### src/rtl/edge_mask_packer_pkg.sv
`default_nettype none
// ============================================================================
// Module  : edge_mask_packer_pkg
// Purpose : Shared widths, FSM states, FIFO entry type and popcount helper
// Rev     : 1.0  initial release
// ============================================================================
package edge_mask_packer_pkg;

    localparam int LANE_N         = 8;
    localparam int DWIDTH         = 8;
    localparam int WORD_W         = 32;
    localparam int BEATS_PER_WORD = WORD_W / LANE_N;

    typedef enum logic [1:0] {
        IDLE   = 2'd0,
        ACTIVE = 2'd1,
        DRAIN  = 2'd2
    } pack_state_t;

    typedef struct packed {
        logic [WORD_W-1:0] data;
        logic              last;
        logic              eof;
    } fifo_entry_t;

    // Three-level adder tree over the eight mask lanes.
    function automatic logic [3:0] popcount8(input logic [7:0] v);
        logic [1:0] p0, p1, p2, p3;
        logic [2:0] q0, q1;
        p0 = {1'b0, v[0]} + {1'b0, v[1]};
        p1 = {1'b0, v[2]} + {1'b0, v[3]};
        p2 = {1'b0, v[4]} + {1'b0, v[5]};
        p3 = {1'b0, v[6]} + {1'b0, v[7]};
        q0 = {1'b0, p0} + {1'b0, p1};
        q1 = {1'b0, p2} + {1'b0, p3};
        return {1'b0, q0} + {1'b0, q1};
    endfunction

endpackage
`default_nettype wire

### src/rtl/edge_mask_packer_if.sv
`default_nettype none
// ============================================================================
// Module  : edge_mask_packer_if
// Purpose : Valid/ready packed-word stream toward the frame writer
// Rev     : 1.0  initial release
// ============================================================================
interface edge_mask_packer_if;

    logic [edge_mask_packer_pkg::WORD_W-1:0] m_data;
    logic                                    m_vld;
    logic                                    m_rdy;
    logic                                    m_last;
    logic                                    m_eof;

    modport master (output m_data, m_vld, m_last, m_eof, input m_rdy);
    modport slave  (input m_data, m_vld, m_last, m_eof, output m_rdy);

endinterface
`default_nettype wire

### src/rtl/edge_mask_packer_fifo.sv
`default_nettype none
// ============================================================================
// Module  : edge_word_fifo
// Purpose : First-word fall-through FIFO of packed words with last/eof tags
// Rev     : 1.0  initial release
// ============================================================================
module edge_word_fifo
    import edge_mask_packer_pkg::*;
#(
    parameter int FIFO_DEPTH = 16
) (
    input  wire logic        clk,
    input  wire logic        rst_n,
    input  wire logic        i_wr,
    input  wire fifo_entry_t i_wdata,
    output      logic        o_full,
    input  wire logic        i_rd,
    output      fifo_entry_t o_rdata,
    output      logic        o_empty
);

    localparam int AW = $clog2(FIFO_DEPTH);

    fifo_entry_t    r_mem [FIFO_DEPTH];
    logic [AW-1:0]  r_wr_ptr;
    logic [AW-1:0]  r_rd_ptr;
    logic [AW:0]    r_count;
    logic           w_pop;
    logic           w_push;

    assign o_full  = (r_count == (AW+1)'(FIFO_DEPTH));
    assign o_empty = (r_count == '0);
    // A pop in the same cycle frees the slot, so a full FIFO still accepts.
    assign w_pop   = i_rd && !o_empty;
    assign w_push  = i_wr && (!o_full || w_pop);
    assign o_rdata = o_empty ? '0 : r_mem[r_rd_ptr];

    always_ff @(posedge clk) begin
        if (w_push) begin
            r_mem[r_wr_ptr] <= i_wdata;
        end
    end

    always_ff @(posedge clk or negedge rst_n) begin
        if (!rst_n) begin
            r_wr_ptr <= '0;
            r_rd_ptr <= '0;
            r_count  <= '0;
        end else begin
            if (w_push) r_wr_ptr <= r_wr_ptr + 1'b1;
            if (w_pop)  r_rd_ptr <= r_rd_ptr + 1'b1;
            case ({w_push, w_pop})
                2'b10:   r_count <= r_count + 1'b1;
                2'b01:   r_count <= r_count - 1'b1;
                default: r_count <= r_count;
            endcase
        end
    end

endmodule
`default_nettype wire

### src/rtl/edge_mask_packer.sv
`default_nettype none
// ============================================================================
// Module  : edge_mask_packer
// Purpose : Packs 8-lane edge-mask beats into row-aligned 32-bit words
// Rev     : 1.0  initial release
// ============================================================================
module edge_mask_packer
    import edge_mask_packer_pkg::*;
#(
    parameter int FIFO_DEPTH = 16
) (
    input  wire logic               sys_clk,
    input  wire logic               sys_rst_n,
    input  wire logic [31:0]        rowSize,
    input  wire logic [31:0]        colSize,
    input  wire logic               new_frame,
    input  wire logic [LANE_N-1:0]  mask_in,
    input  wire logic               mask_vld,
    edge_mask_packer_if.master      m_if,
    output      logic [15:0]        row_edge_cnt,
    output      logic [15:0]        row_idx,
    output      logic               row_cnt_vld,
    output      logic               overflow,
    output      logic               frame_done
);

    pack_state_t  r_state, w_state_nxt;
    logic         w_done_nxt;

    logic [15:0]  r_rows, r_row_cnt, r_edge_acc, r_pend_cnt, r_pend_idx;
    logic [12:0]  r_bpr, r_beat_cnt;
    logic [31:0]  r_pack;
    logic [1:0]   r_slot;
    logic         r_push, r_row_pend;
    fifo_entry_t  r_push_data, w_rd_data;
    logic         w_fifo_full, w_fifo_empty;

    wire w_unused = ^{rowSize[31:16], colSize[31:16], colSize[2:0]};

    wire        w_degenerate = (rowSize[15:0] == 16'd0) || (colSize[15:3] == 13'd0);
    wire        w_beat       = (r_state == ACTIVE) && mask_vld && !new_frame;
    wire        w_row_end    = w_beat && (r_beat_cnt == r_bpr - 13'd1);
    wire        w_frame_end  = w_row_end && (r_row_cnt == r_rows - 16'd1);
    wire        w_word_end   = w_beat && ((r_slot == 2'(BEATS_PER_WORD-1)) || w_row_end);
    wire [31:0] w_word       = r_pack | ({mask_in, 24'd0} >> {r_slot, 3'b000});
    wire [15:0] w_edge_sum   = r_edge_acc + 16'(popcount8(mask_in));

    always_ff @(posedge sys_clk or negedge sys_rst_n) begin
        if (!sys_rst_n) r_state <= IDLE;
        else            r_state <= w_state_nxt;
    end

    always_comb begin
        w_state_nxt = r_state;
        w_done_nxt  = 1'b0;
        if (new_frame) begin
            w_state_nxt = w_degenerate ? DRAIN : ACTIVE;
        end else begin
            case (r_state)
                IDLE:    w_state_nxt = IDLE;
                ACTIVE:  if (w_frame_end) w_state_nxt = DRAIN;
                // The pending push register must also be empty before the frame is drained.
                DRAIN: begin
                    if (w_fifo_empty && !r_push) begin
                        w_state_nxt = IDLE;
                        w_done_nxt  = 1'b1;
                    end
                end
                default: w_state_nxt = IDLE;
            endcase
        end
    end

    always_ff @(posedge sys_clk or negedge sys_rst_n) begin
        if (!sys_rst_n) begin
            r_rows       <= '0;
            r_bpr        <= '0;
            r_beat_cnt   <= '0;
            r_row_cnt    <= '0;
            r_edge_acc   <= '0;
            r_pack       <= '0;
            r_slot       <= '0;
            r_push       <= 1'b0;
            r_push_data  <= '0;
            r_row_pend   <= 1'b0;
            r_pend_cnt   <= '0;
            r_pend_idx   <= '0;
            row_cnt_vld  <= 1'b0;
            row_edge_cnt <= '0;
            row_idx      <= '0;
            overflow     <= 1'b0;
            frame_done   <= 1'b0;
        end else begin
            r_push      <= w_word_end;
            r_row_pend  <= w_row_end;
            row_cnt_vld <= r_row_pend;
            frame_done  <= w_done_nxt;
            if (w_word_end) begin
                r_push_data <= '{data: w_word, last: w_row_end, eof: w_frame_end};
            end
            if (r_row_pend) begin
                row_edge_cnt <= r_pend_cnt;
                row_idx      <= r_pend_idx;
            end
            if (r_push && w_fifo_full && !m_if.m_rdy) overflow <= 1'b1;

            if (new_frame) begin
                r_rows     <= rowSize[15:0];
                r_bpr      <= colSize[15:3];
                r_beat_cnt <= '0;
                r_row_cnt  <= '0;
                r_edge_acc <= '0;
                r_pack     <= '0;
                r_slot     <= '0;
                overflow   <= 1'b0;
            end else if (w_beat) begin
                r_pack <= w_word_end ? 32'd0 : w_word;
                r_slot <= w_word_end ? 2'd0 : r_slot + 2'd1;
                if (w_row_end) begin
                    r_beat_cnt <= '0;
                    r_row_cnt  <= r_row_cnt + 16'd1;
                    r_edge_acc <= '0;
                    r_pend_cnt <= w_edge_sum;
                    r_pend_idx <= r_row_cnt;
                end else begin
                    r_beat_cnt <= r_beat_cnt + 13'd1;
                    r_edge_acc <= w_edge_sum;
                end
            end
        end
    end

    edge_word_fifo #(.FIFO_DEPTH(FIFO_DEPTH)) u_fifo (
        .clk     (sys_clk),
        .rst_n   (sys_rst_n),
        .i_wr    (r_push),
        .i_wdata (r_push_data),
        .o_full  (w_fifo_full),
        .i_rd    (m_if.m_rdy),
        .o_rdata (w_rd_data),
        .o_empty (w_fifo_empty)
    );

    assign m_if.m_vld  = !w_fifo_empty;
    assign m_if.m_data = w_rd_data.data;
    assign m_if.m_last = w_rd_data.last;
    assign m_if.m_eof  = w_rd_data.eof;

endmodule
`default_nettype wire

### src/flat_wrapper.sv
// flat-port wrapper written by rule: the top's interface ports become plain ports
module edge_mask_packer_flat import edge_mask_packer_pkg::*;
#(
    parameter int FIFO_DEPTH = 16
)
  (sys_clk, sys_rst_n, rowSize, colSize, new_frame, mask_in, mask_vld, row_edge_cnt, row_idx, row_cnt_vld, overflow, frame_done, m_if_m_data, m_if_m_vld, m_if_m_last, m_if_m_eof, m_if_m_rdy);
  edge_mask_packer_if m_if_i ();
  input  wire logic sys_clk;
  input  wire logic sys_rst_n;
  input  wire logic [31:0] rowSize;
  input  wire logic [31:0] colSize;
  input  wire logic new_frame;
  input  wire logic [LANE_N-1:0] mask_in;
  input  wire logic mask_vld;
  output      logic [15:0] row_edge_cnt;
  output      logic [15:0] row_idx;
  output      logic row_cnt_vld;
  output      logic overflow;
  output      logic frame_done;
  output wire logic [$bits(m_if_i.m_data)-1:0] m_if_m_data;
  output wire logic [$bits(m_if_i.m_vld)-1:0] m_if_m_vld;
  output wire logic [$bits(m_if_i.m_last)-1:0] m_if_m_last;
  output wire logic [$bits(m_if_i.m_eof)-1:0] m_if_m_eof;
  input wire logic [$bits(m_if_i.m_rdy)-1:0] m_if_m_rdy;
  assign m_if_m_data = m_if_i.m_data;
  assign m_if_m_vld = m_if_i.m_vld;
  assign m_if_m_last = m_if_i.m_last;
  assign m_if_m_eof = m_if_i.m_eof;
  assign m_if_i.m_rdy = m_if_m_rdy;
  edge_mask_packer #(.FIFO_DEPTH(FIFO_DEPTH)) u_core (.sys_clk(sys_clk), .sys_rst_n(sys_rst_n), .rowSize(rowSize), .colSize(colSize), .new_frame(new_frame), .mask_in(mask_in), .mask_vld(mask_vld), .m_if(m_if_i), .row_edge_cnt(row_edge_cnt), .row_idx(row_idx), .row_cnt_vld(row_cnt_vld), .overflow(overflow), .frame_done(frame_done));
endmodule
### config.mk
export PLATFORM = asap7
export DESIGN_NAME = edge_mask_packer_flat
export DESIGN_NICKNAME = d
export VERILOG_FILES = /design/src/rtl/edge_mask_packer_pkg.sv /design/src/rtl/edge_mask_packer_if.sv /design/src/rtl/edge_mask_packer_fifo.sv /design/src/rtl/edge_mask_packer.sv /design/src/flat_wrapper.sv
export SDC_FILE = /design/constraint.sdc
export NUM_CORES = 1
export LEC_CHECK = 0
export BUFFER_PORTS_ARGS = -buffer_cell BUFx3_ASAP7_75t_R
export CAP_MARGIN = 5
export CORE_MARGIN = 1.2
export CORE_UTILIZATION = 30
export CORNER = BC
export DETAILED_ROUTE_END_ITERATION = 12
export PLACE_DENSITY_LB_ADDON = 0.15
export SYNTH_ARGS = -nofsm -noshare
export SYNTH_HDL_FRONTEND = slang
export SYNTH_SLANG_ARGS = --single-unit
### constraint.sdc
# times in ps, capacitances in fF
create_clock -name sys_clk -period 605 [get_ports sys_clk]
set_input_delay 60.5 -clock sys_clk [delete_from_list [all_inputs] [get_ports sys_clk]]
set_output_delay 60.5 -clock sys_clk [all_outputs]
set_load 2 [all_outputs]
### asap7_excerpts/config.mk
# Excerpt of asap7/config.mk
# A value set with ?= is a default, which the design's own settings replace.
export DONT_USE_CELLS          = *x1p*_ASAP7* *xp*_ASAP7*
export DONT_USE_CELLS          += SDF* ICG*
export MIN_ROUTING_LAYER       ?= M2
export MIN_CLK_ROUTING_LAYER   ?= M4
export MAX_ROUTING_LAYER       ?= M7
### asap7_excerpts/tech.lef
# Excerpt of asap7/lef/asap7_tech_1x_201209.lef
LAYER M2
  TYPE ROUTING ;
  DIRECTION HORIZONTAL ;
  WIDTH 0.018 ;
  PITCH 0.045 0.036 ;
END M2
LAYER M3
  TYPE ROUTING ;
  DIRECTION VERTICAL ;
  PITCH 0.036 ;
  WIDTH 0.018 ;
END M3
LAYER M4
  TYPE ROUTING ;
  DIRECTION HORIZONTAL ;
  PITCH 0.048 ;
  WIDTH 0.024 ;
END M4
LAYER M5
  TYPE ROUTING ;
  DIRECTION VERTICAL ;
  PITCH 0.048 ;
  WIDTH 0.024 ;
END M5
LAYER M6
  TYPE ROUTING ;
  DIRECTION HORIZONTAL ;
  PITCH 0.064 ;
  WIDTH 0.032 ;
END M6
LAYER M7
  TYPE ROUTING ;
  DIRECTION VERTICAL ;
  PITCH 0.064 ;
  WIDTH 0.032 ;
  TYPE ROUTING ;
  DIRECTION VERTICAL ;
END M7
# Excerpt of asap7/lef/asap7sc7p5t_28_R_1x_220121a.lef
SITE asap7sc7p5t
  CLASS CORE ;
  SIZE 0.054 BY 0.270 ;
END asap7sc7p5t
### asap7_excerpts/setRC.tcl
# Excerpt of asap7/setRC.tcl
# Resistance in kohm and capacitance in fF, per um of wire. Final timing uses extracted values instead.
set_layer_rc -layer M2 -resistance 4.62311E-02 -capacitance 1.84542E-01
set_layer_rc -layer M3 -resistance 3.63251E-02 -capacitance 1.53955E-01
set_layer_rc -layer M4 -resistance 2.03083E-02 -capacitance 1.89434E-01
set_layer_rc -layer M5 -resistance 1.93005E-02 -capacitance 1.71593E-01
set_layer_rc -layer M6 -resistance 1.18619E-02 -capacitance 1.76146E-01
set_layer_rc -layer M7 -resistance 1.25311E-02 -capacitance 1.47030E-01
set_wire_rc -signal -resistance 3.23151E-02 -capacitance 1.73323E-01
set_wire_rc -clock -resistance 5.13971E-02 -capacitance 1.44549E-01
### asap7_excerpts/cells.lib
/* Excerpt of the cell library that the flow read, with its values unchanged. Cells: for some kinds
   of gate, the type with the most total area after synthesis of run 1. It also covers part of the
   worst setup path after synthesis of run 1. Delay tables are given for some arcs of that path.
   Where several tables fit an arc's edges, the slowest sets its delay; tables that set no delay on
   this path are left out. Units and nominal conditions, the same in each file, are given once.
   Everything else is left out. */
/* asap7/lib/NLDM/asap7sc7p5t_AO_RVT_FF_nldm_211120.lib.gz */
library (asap7sc7p5t_AO_RVT_FF_nldm_211120) {
  delay_model : table_lookup;
  capacitive_load_unit (1,ff);
  leakage_power_unit : "1pW";
  time_unit : "1ps";
  voltage_unit : "1V";
  nom_temperature : 0;
  nom_voltage : 0.77;
  operating_conditions (PVT_0P77V_0C) {
    process : 1;
    temperature : 0;
    voltage : 0.77;
  }
  cell (AOI21x1_ASAP7_75t_R) {
    area : 0.11664;
    leakage_power () {
      value : 80.7926;
    }
    pin (Y) {
      direction : output;
      function : "(!A1 * !B) + (!A2 * !B)";
    }
    pin (A1) {
      direction : input;
      capacitance : 1.23979;
    }
    pin (A2) {
      direction : input;
      capacitance : 1.08977;
    }
    pin (B) {
      direction : input;
      capacitance : 1.24162;
    }
  }
}
/* asap7/lib/NLDM/asap7sc7p5t_OA_RVT_FF_nldm_211120.lib.gz */
library (asap7sc7p5t_OA_RVT_FF_nldm_211120) {
  lu_table_template (delay_template_7x7_x1) {
    variable_1 : input_net_transition;
    variable_2 : total_output_net_capacitance;
  }
  cell (OA21x2_ASAP7_75t_R) {
    area : 0.10206;
    leakage_power () {
      value : 118.393;
    }
    pin (Y) {
      direction : output;
      function : "(A1 * B) + (A2 * B)";
      timing () {
        related_pin : "A2";
        timing_sense : positive_unate;
        timing_type : combinational;
        cell_rise (delay_template_7x7_x1) {
          index_1 ("5, 10, 20, 40, 80, 160, 320");
          index_2 ("1.44, 2.88, 5.76, 11.52, 23.04, 46.08, 92.16");
          values ( \
            "15.2143, 17.7537, 22.1247, 30.0631, 45.4002, 75.8248, 136.576", \
            "16.5926, 19.1316, 23.4977, 31.4478, 46.7988, 77.2226, 137.975", \
            "19.3188, 21.8512, 26.2193, 34.1652, 49.5141, 79.9477, 140.704", \
            "23.0486, 25.6471, 30.0836, 38.1596, 53.4996, 83.9296, 144.691", \
            "27.9889, 30.6304, 35.08, 43.1209, 58.5988, 89.0958, 149.844", \
            "34.1235, 36.9987, 41.5767, 49.6588, 64.9275, 95.4723, 156.282", \
            "41.4966, 44.7201, 49.645, 57.9895, 73.3779, 103.632, 164.604" \
          );
        }
      }
    }
    pin (A1) {
      direction : input;
      capacitance : 0.618357;
    }
    pin (A2) {
      direction : input;
      capacitance : 0.64849;
    }
    pin (B) {
      direction : input;
      capacitance : 0.636321;
    }
  }
}
/* asap7/lib/NLDM/asap7sc7p5t_SIMPLE_RVT_FF_nldm_211120.lib.gz */
library (asap7sc7p5t_SIMPLE_RVT_FF_nldm_250407) {
  lu_table_template (delay_template_7x7) {
    variable_1 : input_net_transition;
    variable_2 : total_output_net_capacitance;
  }
  cell (AND3x1_ASAP7_75t_R) {
    area : 0.08748;
    cell_leakage_power : 64.4823;
    leakage_power () {
      value : 64.4823;
    }
    pin (Y) {
      direction : output;
      function : "(A * B * C)";
    }
    pin (A) {
      direction : input;
      capacitance : 0.653322;
    }
    pin (B) {
      direction : input;
      capacitance : 0.612447;
    }
    pin (C) {
      direction : input;
      capacitance : 0.645417;
    }
  }
  cell (FAx1_ASAP7_75t_R) {
    area : 0.20412;
    pin (CON) {
      direction : output;
      function : "(!A * !B) + (!A * !CI) + (!B * !CI)";
      timing () {
        related_pin : "B";
        timing_sense : negative_unate;
        timing_type : combinational;
        when : "(A * !CI)";
        cell_fall (delay_template_7x7) {
          index_1 ("5, 10, 20, 40, 80, 160, 320");
          index_2 ("0.72, 1.44, 2.88, 5.76, 11.52, 23.04, 46.08");
          values ( \
            "12.1861, 15.2073, 21.0889, 32.6636, 55.6638, 101.554, 193.231", \
            "13.5649, 16.6264, 22.5406, 34.1489, 57.1813, 103.072, 194.743", \
            "16.4631, 19.5495, 25.5166, 37.1757, 60.2426, 106.16, 197.9", \
            "20.6092, 24.6017, 31.4497, 43.2832, 66.3856, 112.353, 204.113", \
            "25.8589, 31.0732, 40.0173, 54.7213, 78.7286, 124.796, 216.546", \
            "32.4544, 39.1303, 50.9079, 70.1177, 100.903, 149.663, 241.499", \
            "40.5591, 49.2932, 64.423, 89.4642, 129.897, 192.978, 291.575" \
          );
        }
      }
    }
    pin (SN) {
      direction : output;
      function : "(A * B * !CI) + (A * !B * CI) + (!A * B * CI) + (!A * !B * !CI)";
    }
    pin (A) {
      direction : input;
      capacitance : 2.04328;
    }
    pin (B) {
      direction : input;
      capacitance : 2.24198;
    }
    pin (CI) {
      direction : input;
      capacitance : 1.65129;
    }
  }
}
/* asap7/lib/NLDM/asap7sc7p5t_SEQ_RVT_FF_nldm_220123.lib */
library (asap7sc7p5t_SEQ_RVT_FF_nldm_220123) {
  cell (DFFHQNx1_ASAP7_75t_R) {
    area : 0.2916;
    leakage_power () {
      value : 150.698;
    }
    pin (QN) {
      direction : output;
      function : "IQN";
    }
    pin (CLK) {
      direction : input;
      capacitance : 0.52201;
    }
    pin (D) {
      direction : input;
      capacitance : 0.62135;
    }
    ff (IQN,IQNN) {
      clocked_on : "CLK";
      next_state : "!D";
    }
  }
}
======== Word level (Yosys, flattened, before mapping) ========
Memories as Yosys holds them, arrays and structs flattened.
Index checks and enable logic that the tools add are counted.
word-level totals
  bits in registers ....................... 226
  bits in writable memories ............... 544
  input port bits ......................... 77
  output and inout port bits .............. 70
  memories ................................ 1
operators by class
  $add $sub $neg .......................... 17
  eq/ne operators ......................... 10
  shifts and indexed selects .............. 1
  multiplexer cells ....................... 29
  bitwise logic cells ..................... 2
  reduce and logical (&&, ||, !) cells .... 28
memory list
  memory               depth  bits a word  rd ports  clocked after memory_dff  write ports  line                         source
  u_core.u_fifo.r_mem  16     34           1         0                         1            edge_mask_packer_fifo.sv:24  fifo_entry_t r_mem [FIFO_DEPTH];
operator list
  operator                                             number
  two-way mux 16 bit                                   6
  two-way mux 32 bit                                   3
  two-way mux 13 bit                                   3
  two-way mux 34 bit                                   1
  bitwise OR 32 bit                                    1
  right shift 32 x 5 -> 32 bit                         1
  adder 16 x 1 -> 16 bit (second input constant)       1
  adder 16 x 4 -> 16 bit                               1
  equality test 16 bit                                 1
  zero test 16 bit                                     1
  subtractor 16 x 1 -> 16 bit (second input constant)  1
  two-way mux 2 bit                                    7
  adder 13 x 1 -> 13 bit (second input constant)       1
  equality test 13 bit                                 1
  zero test 13 bit                                     1
  subtractor 13 x 1 -> 13 bit (second input constant)  1
  logical AND 1 bit                                    10
  case mux 5 bit (2 select lines)                      1
  adder 1 x 1 -> 2 bit                                 4
  adder 4 x 1 -> 4 bit (second input constant)         2
  nonzero test 2 bit                                   4
  two-way mux 1 bit                                    7
  adder 2 x 2 -> 3 bit                                 2
  equality test 2 bit (second input constant)          3
  14 further kinds                                     23

======== Depth between registers and ports, before layout ========
Gate-level depths: netlist of run 1.
  depth after elaboration ................. 9
  depth in mapped cells ................... 13

======== By module ========
A second synthesis of run 1 with hierarchy kept.
second synthesis, totals
  cells, all modules ...................... 3853
  area total of the unflattened synthesis .. 531.980 sq um
by module, submodules not included
  module            times used  cells an instance  area each (sq um)  seq. area each (sq um)
  edge_word_fifo    1           2715               362.590            163.558
  edge_mask_packer  1           1138               169.390            80.744

======== Least setup slack after synthesis of run 1 ========
No wires, ideal clock.
  path kind ............................... input-to-reg
  start point ............................. input mask_in[1]
  end point ............................... register u_core.r_pend_cnt[12]
  library setup time ...................... 14.7 ps
  arrival ................................. 464.8 ps
  data required time ...................... 590.3 ps
  path slack .............................. 125.6 ps
  stages .................................. 13
  cells stage by stage .................... INVx1 -> FAx1 -> FAx1 -> INVx1 -> FAx1 -> FAx1 -> FAx1 -> MAJx2 -> OR5x1 -> BUFx2 -> NOR3x1 -> XNOR2x2 -> OA21x2
between the ends
  cells in the longest elaborated chain, start to end .. 4
ends and longest elaborated chain
  what                    line                        source
  start: declaration      flat_wrapper.sv:13          input wire logic [LANE_N-1:0] mask_in;
  adder 1 x 1 -> 2 bit    edge_mask_packer_pkg.sv:30  p0 = {1'b0, v[0]} + {1'b0, v[1]};
  adder 2 x 2 -> 3 bit    edge_mask_packer_pkg.sv:34  q0 = {1'b0, p0} + {1'b0, p1};
  adder 3 x 3 -> 4 bit    edge_mask_packer_pkg.sv:36  return {1'b0, q0} + {1'b0, q1};
  adder 16 x 4 -> 16 bit  edge_mask_packer.sv:46      wire [15:0] w_edge_sum = r_edge_acc + 16'(popcount8(mask_in));
  end signal: assignment  edge_mask_packer.sv:123     r_pend_cnt <= w_edge_sum;
  end: declaration        edge_mask_packer.sv:30      logic [15:0] r_rows, r_row_cnt, r_edge_acc, r_pend_cnt, r_pend_idx;
Every way passes these cells.
A chain may end at the register's enable or synchronous reset.

======== Final worst setup path of run 1 ========
  start point ............................. input mask_in[0]
  end point ............................... register u_core.r_pend_cnt[12]
Same word-level chain as after synthesis.

======== The excerpt's cells in the synthesized netlist of run 1 ========
cells by type
  library cell      number  total area (sq um)
  DFFHQNx1          544     158.630
  AOI21x1           527     61.469
  AND3x1            503     44.002
  OA21x2            308     31.434
  FAx1              6       1.225
  other types (44)  2289    267.310
  all cells         4177    564.071

======== Worst setup path after synthesis of run 1, arc by arc ========
No wires, ideal clock.
launch
  path kind ............................... input-to-reg
  input arrival ........................... 60.5 ps
arcs
  library cell  pins       edges         input transition (ps)  output load (fF)  arc delay (ps)  arrival at the output (ps)
  INVx1         A -> Y     fall -> rise  0.0                    6.01              17.5            78.0
  FAx1          B -> CON   rise -> fall  37.1                   3.47              33.0            111.0
  FAx1          CON -> SN  fall -> rise  45.0                   1.65              23.0            133.9
  FAx1          CI -> CON  rise -> fall  42.0                   4.29              36.9            170.8
  FAx1          CON -> SN  fall -> rise  53.1                   0.68              18.1            188.9
  INVx1         A -> Y     rise -> fall  28.8                   1.65              12.1            201.0
  FAx1          CI -> CON  fall -> rise  14.8                   2.87              27.8            228.9
  FAx1          CON -> SN  rise -> fall  47.8                   1.65              19.8            248.6
  FAx1          CI -> CON  fall -> rise  31.2                   5.06              44.5            293.1
  FAx1          A -> CON   rise -> fall  73.9                   2.17              28.1            321.2
  MAJx2         B -> Y     fall -> fall  39.1                   2.32              31.5            352.8
  OR5x1         C -> Y     fall -> fall  11.6                   0.58              30.3            383.1
  BUFx2         A -> Y     fall -> fall  10.8                   4.93              20.2            403.3
  NOR3x1        C -> Y     fall -> rise  15.3                   4.60              21.1            424.4
  XNOR2x2       B -> Y     rise -> rise  35.7                   0.65              26.0            450.4
  OA21x2        A2 -> Y    rise -> rise  7.3                    0.62              14.4            464.8
at the end point
  arrival ................................. 464.8 ps
  data required time ...................... 590.3 ps
  path slack .............................. 125.6 ps

==> flow_summary_export.csv, run 1 <==
group,metric,value,unit
synthesis,synth_area_leaders,"DFFHQNx1 (28%), DFFASRHQNx1 (15%), AOI21x1 (11%)",
layout,area_growth,6.237,%
job,max_cap_violations,0,
clock_network,cts_buffers,44,
die,rows,160,
power,p_clk_share,34.0,%
route,first_iter_violations,700,
power,power_leakage,0.3995,µW
place,io_buffers,111,
power,internal_power,3744,µW
timing,hold_viol,0,
route,remaining_drc_errors,0,
critical_path,crit_path_end_kind,"register",
timing,slew_viol_final,0,
die,io-pin-count,147,
layout,register_area,244.3,µm²
power,p_comb_share,32.7,%
place,preCtsSetupSlack,56.40,ps
clock_network,cts_root_buf,"BUFx16f",
layout,multiInputGateArea,278.6,µm²
clock_network,htreeDepth,2,
power,powerDensity,9234,mW/mm²
timing,post-route-period-util,80.56,%
critical_path,cp_max_fo,6,
global_route,grt_pass1_vias,34251,
synthesis,ys_ff_latch,770,
place,finalWeightedCongestion,0.5349,
critical_path,arrival,541,ps
power,swShare,32.33,%
timing,max_freq,2052,MHz
layout,drive_gt1_share,27.54,%
timing,slew_headroom,21.73,%
layout,n_antenna_cell,0,
timing,rsz0062_at_grt,"no",
global_route,grt_pass1_wl,22.33,mm
global_route,grt_use_total,8.631,%
die,die_w,45.76,µm
synthesis,synth_top_cell_by_area,"DFFHQNx1",
synthesis,synth_cells,4177,
timing,finalSetupViolations,0,
route,dr.pass1.iters,4,
route,vias,38773,
clock_network,clk_pin_slew,16,ps
die,core,0.001871,mm²
synthesis,synth.cell_area,564.1,µm²
synthesis,ys_warn_count,1,
route,routed_wl,15.56,mm
outcome,outcome,"completed",
power,power_switching,1789,µW
route,ant_nets,0,
layout,nets,4332,
synthesis,async_flop_share,29.35,%
global_route,grt-ovfl-total,0,
power,ir_worst_vdd,9464,µV
critical_path,critPathKind,"input pin to register",
clock_network,ctsHoldBuffers,52,
layout,fillers,8549,
die,die_h,45.76,µm
route,vias_per_cell,8.276,
synthesis,ys.flop_type,"DFFHQNx1",
timing,worst_clock_skew,11.16,ps
global_route,grt_max_degree,128,
timing,worst_pin_slew,250.5,ps
synthesis,synth_cell_type_count,49,
min_path,hp-class,"input pin to async pin",
critical_path,worstRegToRegCells,11,
synthesis,ys_seq_area_share,43.31,%
clock_network,clk_latency,77,ps
synthesis,avgSynthCellArea,0.1350,µm²
clock_network,postCtsSetupBuffers,0,
place,dp_hpwl,8.850,mm
clock_network,clock-sinks,770,
timing,tns,0,ps
timing,min_period,487.4,ps
clock_network,ctsResizeCount,0,
die,fp.dieArea,0.002094,mm²
clock_network,max-clock-path-buffers,3,
critical_path,critPathRequiredTime,658,ps
timing,setup_slack,117.6,ps
route,wire_per_inst,3.320,µm
die,start_util,30.15,%
synthesis,synth_top_area_share,28.12,%
critical_path,start_kind,"input pin",
clock_network,cts_tree,"done",
power,seqPwrFrac,33.3,%
layer usage:
layer / vias up / track usage (%) / wire [µm]
M5: 0 / 0.9198 / 192
M3: 1408 / 17.80 / 7638
M4: 130 / 1.396 / 851
M1: 14157 / - / -
M6: 0 / 0 / 0
M2: 23078 / 21.71 / 6873
M7: - / 0 / 0
final timing paths:
| path | startpoint | endpoint | slack, ps |
|---|---|---|---|
| setup reg to reg | u_core.r_edge_acc[0] | u_core.r_pend_cnt[12] | 186 |
| max in group asynchronous | sys_rst_n | u_core.r_pend_cnt[11] | 476 |
| setup / recovery | mask_in[0] | u_core.r_pend_cnt[12] | 118 |
| min in group sys_clk | rowSize[13] | u_core.r_rows[13] | 12 |
| hold / removal | sys_rst_n | u_core.r_rows[3] | 7 |
| hold reg to reg | u_core.u_fifo.r_mem[2][3] | u_core.u_fifo.r_mem[2][3] | 36 |
cell usage in the layout (no fill, tap or decap), types with 10 or more instances in the layout:
cell | Yosys | final
AND4x1 | 21 | 21
BUFx2 | 397 | 60
XOR2x2 | 18 | 18
OR5x1 | 12 | 11
OAI22x1 | 23 | 23
BUFx6f | 8 | 14
AND3x1 | 503 | 499
OR3x1 | 122 | 122
NOR2x1 | 66 | 63
BUFx24 | 0 | 41
OA211x2 | 138 | 138
INVx1 | 248 | 246
BUFx3 | 11 | 155
AND2x2 | 268 | 266
AO21x1 | 269 | 269
OA21x2 | 308 | 308
DFFHQNx1 | 544 | 544
OR4x1 | 21 | 21
AOI21x1 | 527 | 527
OR2x2 | 53 | 53
NAND2x2 | 1 | 15
NAND2x1 | 227 | 213
DFFASRHQNx1 | 226 | 226
XNOR2x2 | 47 | 47
AND5x1 | 10 | 10
TIEHIx1 | 1 | 226
OAI21x1 | 42 | 42
flip-flops by register name, indices dropped and copies added (netlist names):
| register | flops |
|---|---|
| u_core.r_beat_cnt | 13 |
| u_core.u_fifo.r_mem | 544 |
| u_core.row_idx | 16 |
| u_core.r_push | 1 |
| u_core.r_row_pend | 1 |
| u_core.overflow | 1 |
| u_core.r_rows | 16 |
| u_core.r_push_data | 34 |
| u_core.r_pend_idx | 16 |
| u_core.r_edge_acc | 16 |
| u_core.r_pack | 32 |
| u_core.r_slot | 2 |
| u_core.u_fifo.r_count | 5 |
| u_core.row_edge_cnt | 16 |
| u_core.r_state | 2 |
| u_core.frame_done | 1 |
| u_core.r_pend_cnt | 16 |
| u_core.u_fifo.r_wr_ptr | 4 |
| u_core.r_row_cnt | 16 |
| u_core.row_cnt_vld | 1 |
| u_core.r_bpr | 13 |
| u_core.u_fifo.r_rd_ptr | 4 |
layout make-up:
class	count	share of cell area, %
clock buffers	76	3.924
clock inverters	5	0.1533
inverters	249	1.835
multi-input cells	2738	46.49
flip-flops and latches	770	40.77
well taps	401	1.951
tie cells	226	1.650
repair buffers	220	3.226
cell usage after synthesis, types with 42 or more instances:
master       number
AND2x2          268
XNOR2x2          47
DFFASRHQNx1     226
INVx1           248
AOI21x1         527
AND3x1          503
BUFx2           397
OR2x2            53
OAI21x1          42
NOR2x1           66
OA211x2         138
NAND2x1         227
OA21x2          308
OR3x1           122
AO21x1          269
DFFHQNx1        544
worst max-delay path, cell delays in order:
cell and delay, ps:
BUFx2 12, BUFx3 14, INVx1 17, FAx1 74, FAx1 70, INVx1 14, FAx1 42, FAx1 50
FAx1 31, MAJx2 34, OR5x1 48, NOR3x1 26, XNOR2x2 27, OA21x2 15
power groups by stage:
| stage | logic, µW | clock network [µW] | registers (µW) |
|---|---|---|---|
| after CTS | 1840 | 1900 | 1850 |
| after global placement | 1830 | 0 | 1900 |
| after global routing | 1910 | 1960 | 1840 |
| final | 1810 | 1880 | 1840 |
| after floorplan | 1450 | 0 | 1860 |
| after detailed placement | 1830 | 0 | 1900 |
logic make-up after synthesis:
group           Yosys count  synth area share, %
compound gates         1345                26.11
other cells               1             0.007754
xor+xnor                 67                1.910
buf+inv                 668                7.535
flops                   770                43.31
simple gates           1318                20.87
fa+ha+maj                 8               0.2636
stage by stage:
stage               power, µW  area, µm²  utilization (%)  hold WS (ps)  std cells
finish                   5533      599.3            32.03         6.682       4685
global route             5713      599.3            32.03         6.419       4685
CTS                      5581      599.3            32.03       0.04639       4685
detailed placement       3730      571.0            30.52         35.80       4552
global placement         3732      571.0            30.52         35.44       4552
floorplan                3314      573.9                -         34.70       4402
Power figures use the tool's default switching activity.
==> inputs of run 2 (changes only) <==
- ABC_AREA: default -> 1
- clock period: 605 -> 497 ps (I/O delays scaled with it)
==> run 2 against run 1 <==
Effect of this change: sequential cell count unchanged; register-to-register slack worse by 96 ps; hold slack better by 1.7 ps; clock-buffer cell count down 9; largest cell class unchanged.
==> flow_summary_export.csv, run 2 <==
group,metric,value,unit
route,vias_per_cell,7.578,
critical_path,cp_max_fo,48,
route,dr.pass1.iters,4,
timing,max_freq,2186,MHz
timing,hold_viol,0,
place,preCtsSetupSlack,53.98,ps
critical_path,start_kind,"register",
critical_path,arrival,408,ps
layout,largest_register_ffs,544,
synthesis,synthMostInstantiatedCell,"AO21x1",
power,ir_worst_vdd,5154,µV
layout,nets,4297,
clock_network,ctsResizeCount,0,
synthesis,synth_cells,3997,
min_path,hp-class,"input pin to async pin",
timing,hold_slack,8.367,ps
global_route,grt_pass1_wl,19.48,mm
die,start_util,30.36,%
die,die_w,44.66,µm
clock_network,cts_tree,"done",
timing,worst_clock_skew,12.25,ps
outcome,outcome,"completed",
layout,postLayoutCoreUtil,32.66,%
die,die_h,44.66,µm
die,fp.dieArea,0.001995,mm²
job,max_cap_violations,0,
critical_path,critPathKind,"register to output port",
synthesis,synth_top_area_share,29.61,%
place,io_buffers,111,
global_route,use_m3,15.75,%
global_route,use_m4,1.467,%
clock_network,clk_pin_slew,14,ps
power,power_leakage,0.3398,µW
synthesis,synth_area_leaders,"DFFHQNx1 (30%), DFFASRHQNx1 (16%), AO21x1 (9.7%)",
timing,post-route-period-util,92.04,%
timing,min_period,457.5,ps
power,seqPwrFrac,34.8,%
power,powerDensity,12150,mW/mm²
route,ant_nets,0,
layout,regMostFlops,"u_core.u_fifo.r_mem",
timing,rsz0062_at_grt,"no",
place,finalWeightedCongestion,0.5386,
power,p_comb_share,38.3,%
layout,final_common_cell,"AO21x1",
clock_network,cts_buffers,44,
synthesis,ys_ff_latch,770,
route,routed_wl,13.56,mm
synthesis,async_flop_share,29.35,%
clock_network,htreeDepth,2,
timing,tns,0,ps
timing,slew_viol_final,0,
timing,worst_pin_slew,290.2,ps
power,swShare,36.26,%
global_route,grt.m2_usage,20.40,%
clock_network,clock-sinks,770,
timing,setup_slack,39.54,ps
place,dp_hpwl,8.280,mm
global_route,grt_pass1_vias,30839,
clock_network,cts_root_buf,"BUFx8",
power,internal_power,4465,µW
synthesis,ys.flop_type,"DFFHQNx1",
critical_path,critPathRequiredTime,447,ps
power,power_switching,2540,µW
route,vias,35147,
route,first_iter_violations,714,
die,core,0.001765,mm²
synthesis,netlist_top_cells_count,"AO21x1 (595), DFFHQNx1 (544), NAND2x1 (523), INVx1 (419), OA21x2 (392)",
synthesis,synth_cell_type_count,35,
die,io-pin-count,147,
global_route,grt-ovfl-total,0,
route,remaining_drc_errors,0,
layout,reg_top3,"u_core.u_fifo.r_mem (544), u_core.r_push_data (34), u_core.r_pack (32)",
layout,area_growth,7.600,%
global_route,grt_max_degree,89,
layout,n_antenna_cell,0,
timing,finalSetupViolations,0,
timing,slew_headroom,9.301,%
synthesis,synth.cell_area,535.8,µm²
synthesis,synth_top_cell_by_area,"DFFHQNx1",
synthesis,ys_warn_count,1,
critical_path,crit_path_end_kind,"output port",
layout,drive_gt1_share,23.13,%
layout,final_cell_mix,"AO21x1 (595), DFFHQNx1 (544), NAND2x1 (508), INVx1 (415), OA21x2 (392)",
clock_network,max-clock-path-buffers,3,
clock_network,postCtsSetupBuffers,0,
global_route,grt_use_total,7.906,%
route,wire_per_inst,2.923,µm
power,p_clk_share,26.9,%
critical_path,worstRegToRegCells,15,
global_route,busiest_layer,"M2",
synthesis,avgSynthCellArea,0.1341,µm²
die,rows,155,
synthesis,ys_seq_area_share,45.60,%
clock_network,clk_latency,85,ps
run 2: path summary, 6_finish.rpt:
path                                            from                     to  slack [ps]
setup / recovery           u_core.u_fifo.r_rd_ptr[0]         m_if_m_data[6]          40
hold / removal                             sys_rst_n       u_core.r_rows[0]           8
setup reg to reg                     u_core.r_bpr[1]  u_core.r_push_data[3]          89
hold reg to reg                 u_core.r_pend_idx[0]   u_core.r_pend_idx[0]          40
max in group asynchronous                  sys_rst_n   u_core.r_beat_cnt[5]         334
min in group sys_clk                      mask_in[6]      u_core.r_pack[22]          10
run 2: logic make-up (layout without fill, tap and decap cells):
family                   count (synthesis)  in the layout  share of synthesized area, %
AO/OA/AOI/OAI                         1361           1361                         26.53
XOR/XNOR                                78             78                         2.335
adder cells (fa/ha/maj)                  6              6                        0.2286
buffers and inverters                  748            776                         7.995
flip-flops                             770            770                         45.60
other                                    1            226                      0.008163
AND/OR/NAND/NOR                       1033           1033                         17.31
run 2: what timing repair did:
action / CTS / global route
hold buffers: 93 / 0
hold endpoints to repair: 64 / 0
endpoints found under the setup margin: 0 / 0
run 2: metal layers:
layer / share of wire (%) / vias to the layer above / wire length [µm]
M1: - / 13287 / -
M2: 47 / 20667 / 6334
M4: 4.9 / 133 / 661
M3: 47 / 1060 / 6384
M6: 0 / 0 / 0
M5: 1.3 / 0 / 174
M7: 0 / - / 0
run 2: area by class of cell:
| type | instances | area [µm²] |
|---|---|---|
| tie | 226 | 9.885 |
| fill | 8414 | 1188 |
| clock buffer | 67 | 17.31 |
| sequential | 770 | 244.3 |
| timing repair buffer | 273 | 23.95 |
| tap | 388 | 11.31 |
| multi-input combinational | 2478 | 249.7 |
| inverter | 421 | 18.53 |
| clock inverter | 15 | 1.545 |
run 2: per-stage QoR:
step | instances | total power, µW | area [µm²]
2_1_floorplan | 4222 | 4590 | 545.6
3_5_place_dp | 4463 | 5204 | 550.9
6_report | 4638 | 7005 | 576.5
5_1_grt | 4638 | 7251 | 576.5
4_1_cts | 4638 | 7077 | 576.5
3_3_place_gp | 4463 | 5206 | 550.9
run 2: critical path, cell delays in order, from the launching register on:
cell and delay (ps):
DFFASRHQNx1 60, INVx3 40, NOR2x2 19, INVx2 66, BUFx3 41, OA211x2 25, AO221x1 22, AOI21x1 13
BUFx3 23
run 2: power by group through the flow:
stage / Sequential, µW / Clock, µW / Combinational, µW
after floorplan: 2430 / 0 / 2160
after global placement: 2510 / 0 / 2700
after detailed placement: 2510 / 0 / 2690
after CTS: 2440 / 1920 / 2720
after global routing: 2440 / 1980 / 2830
final: 2440 / 1890 / 2680
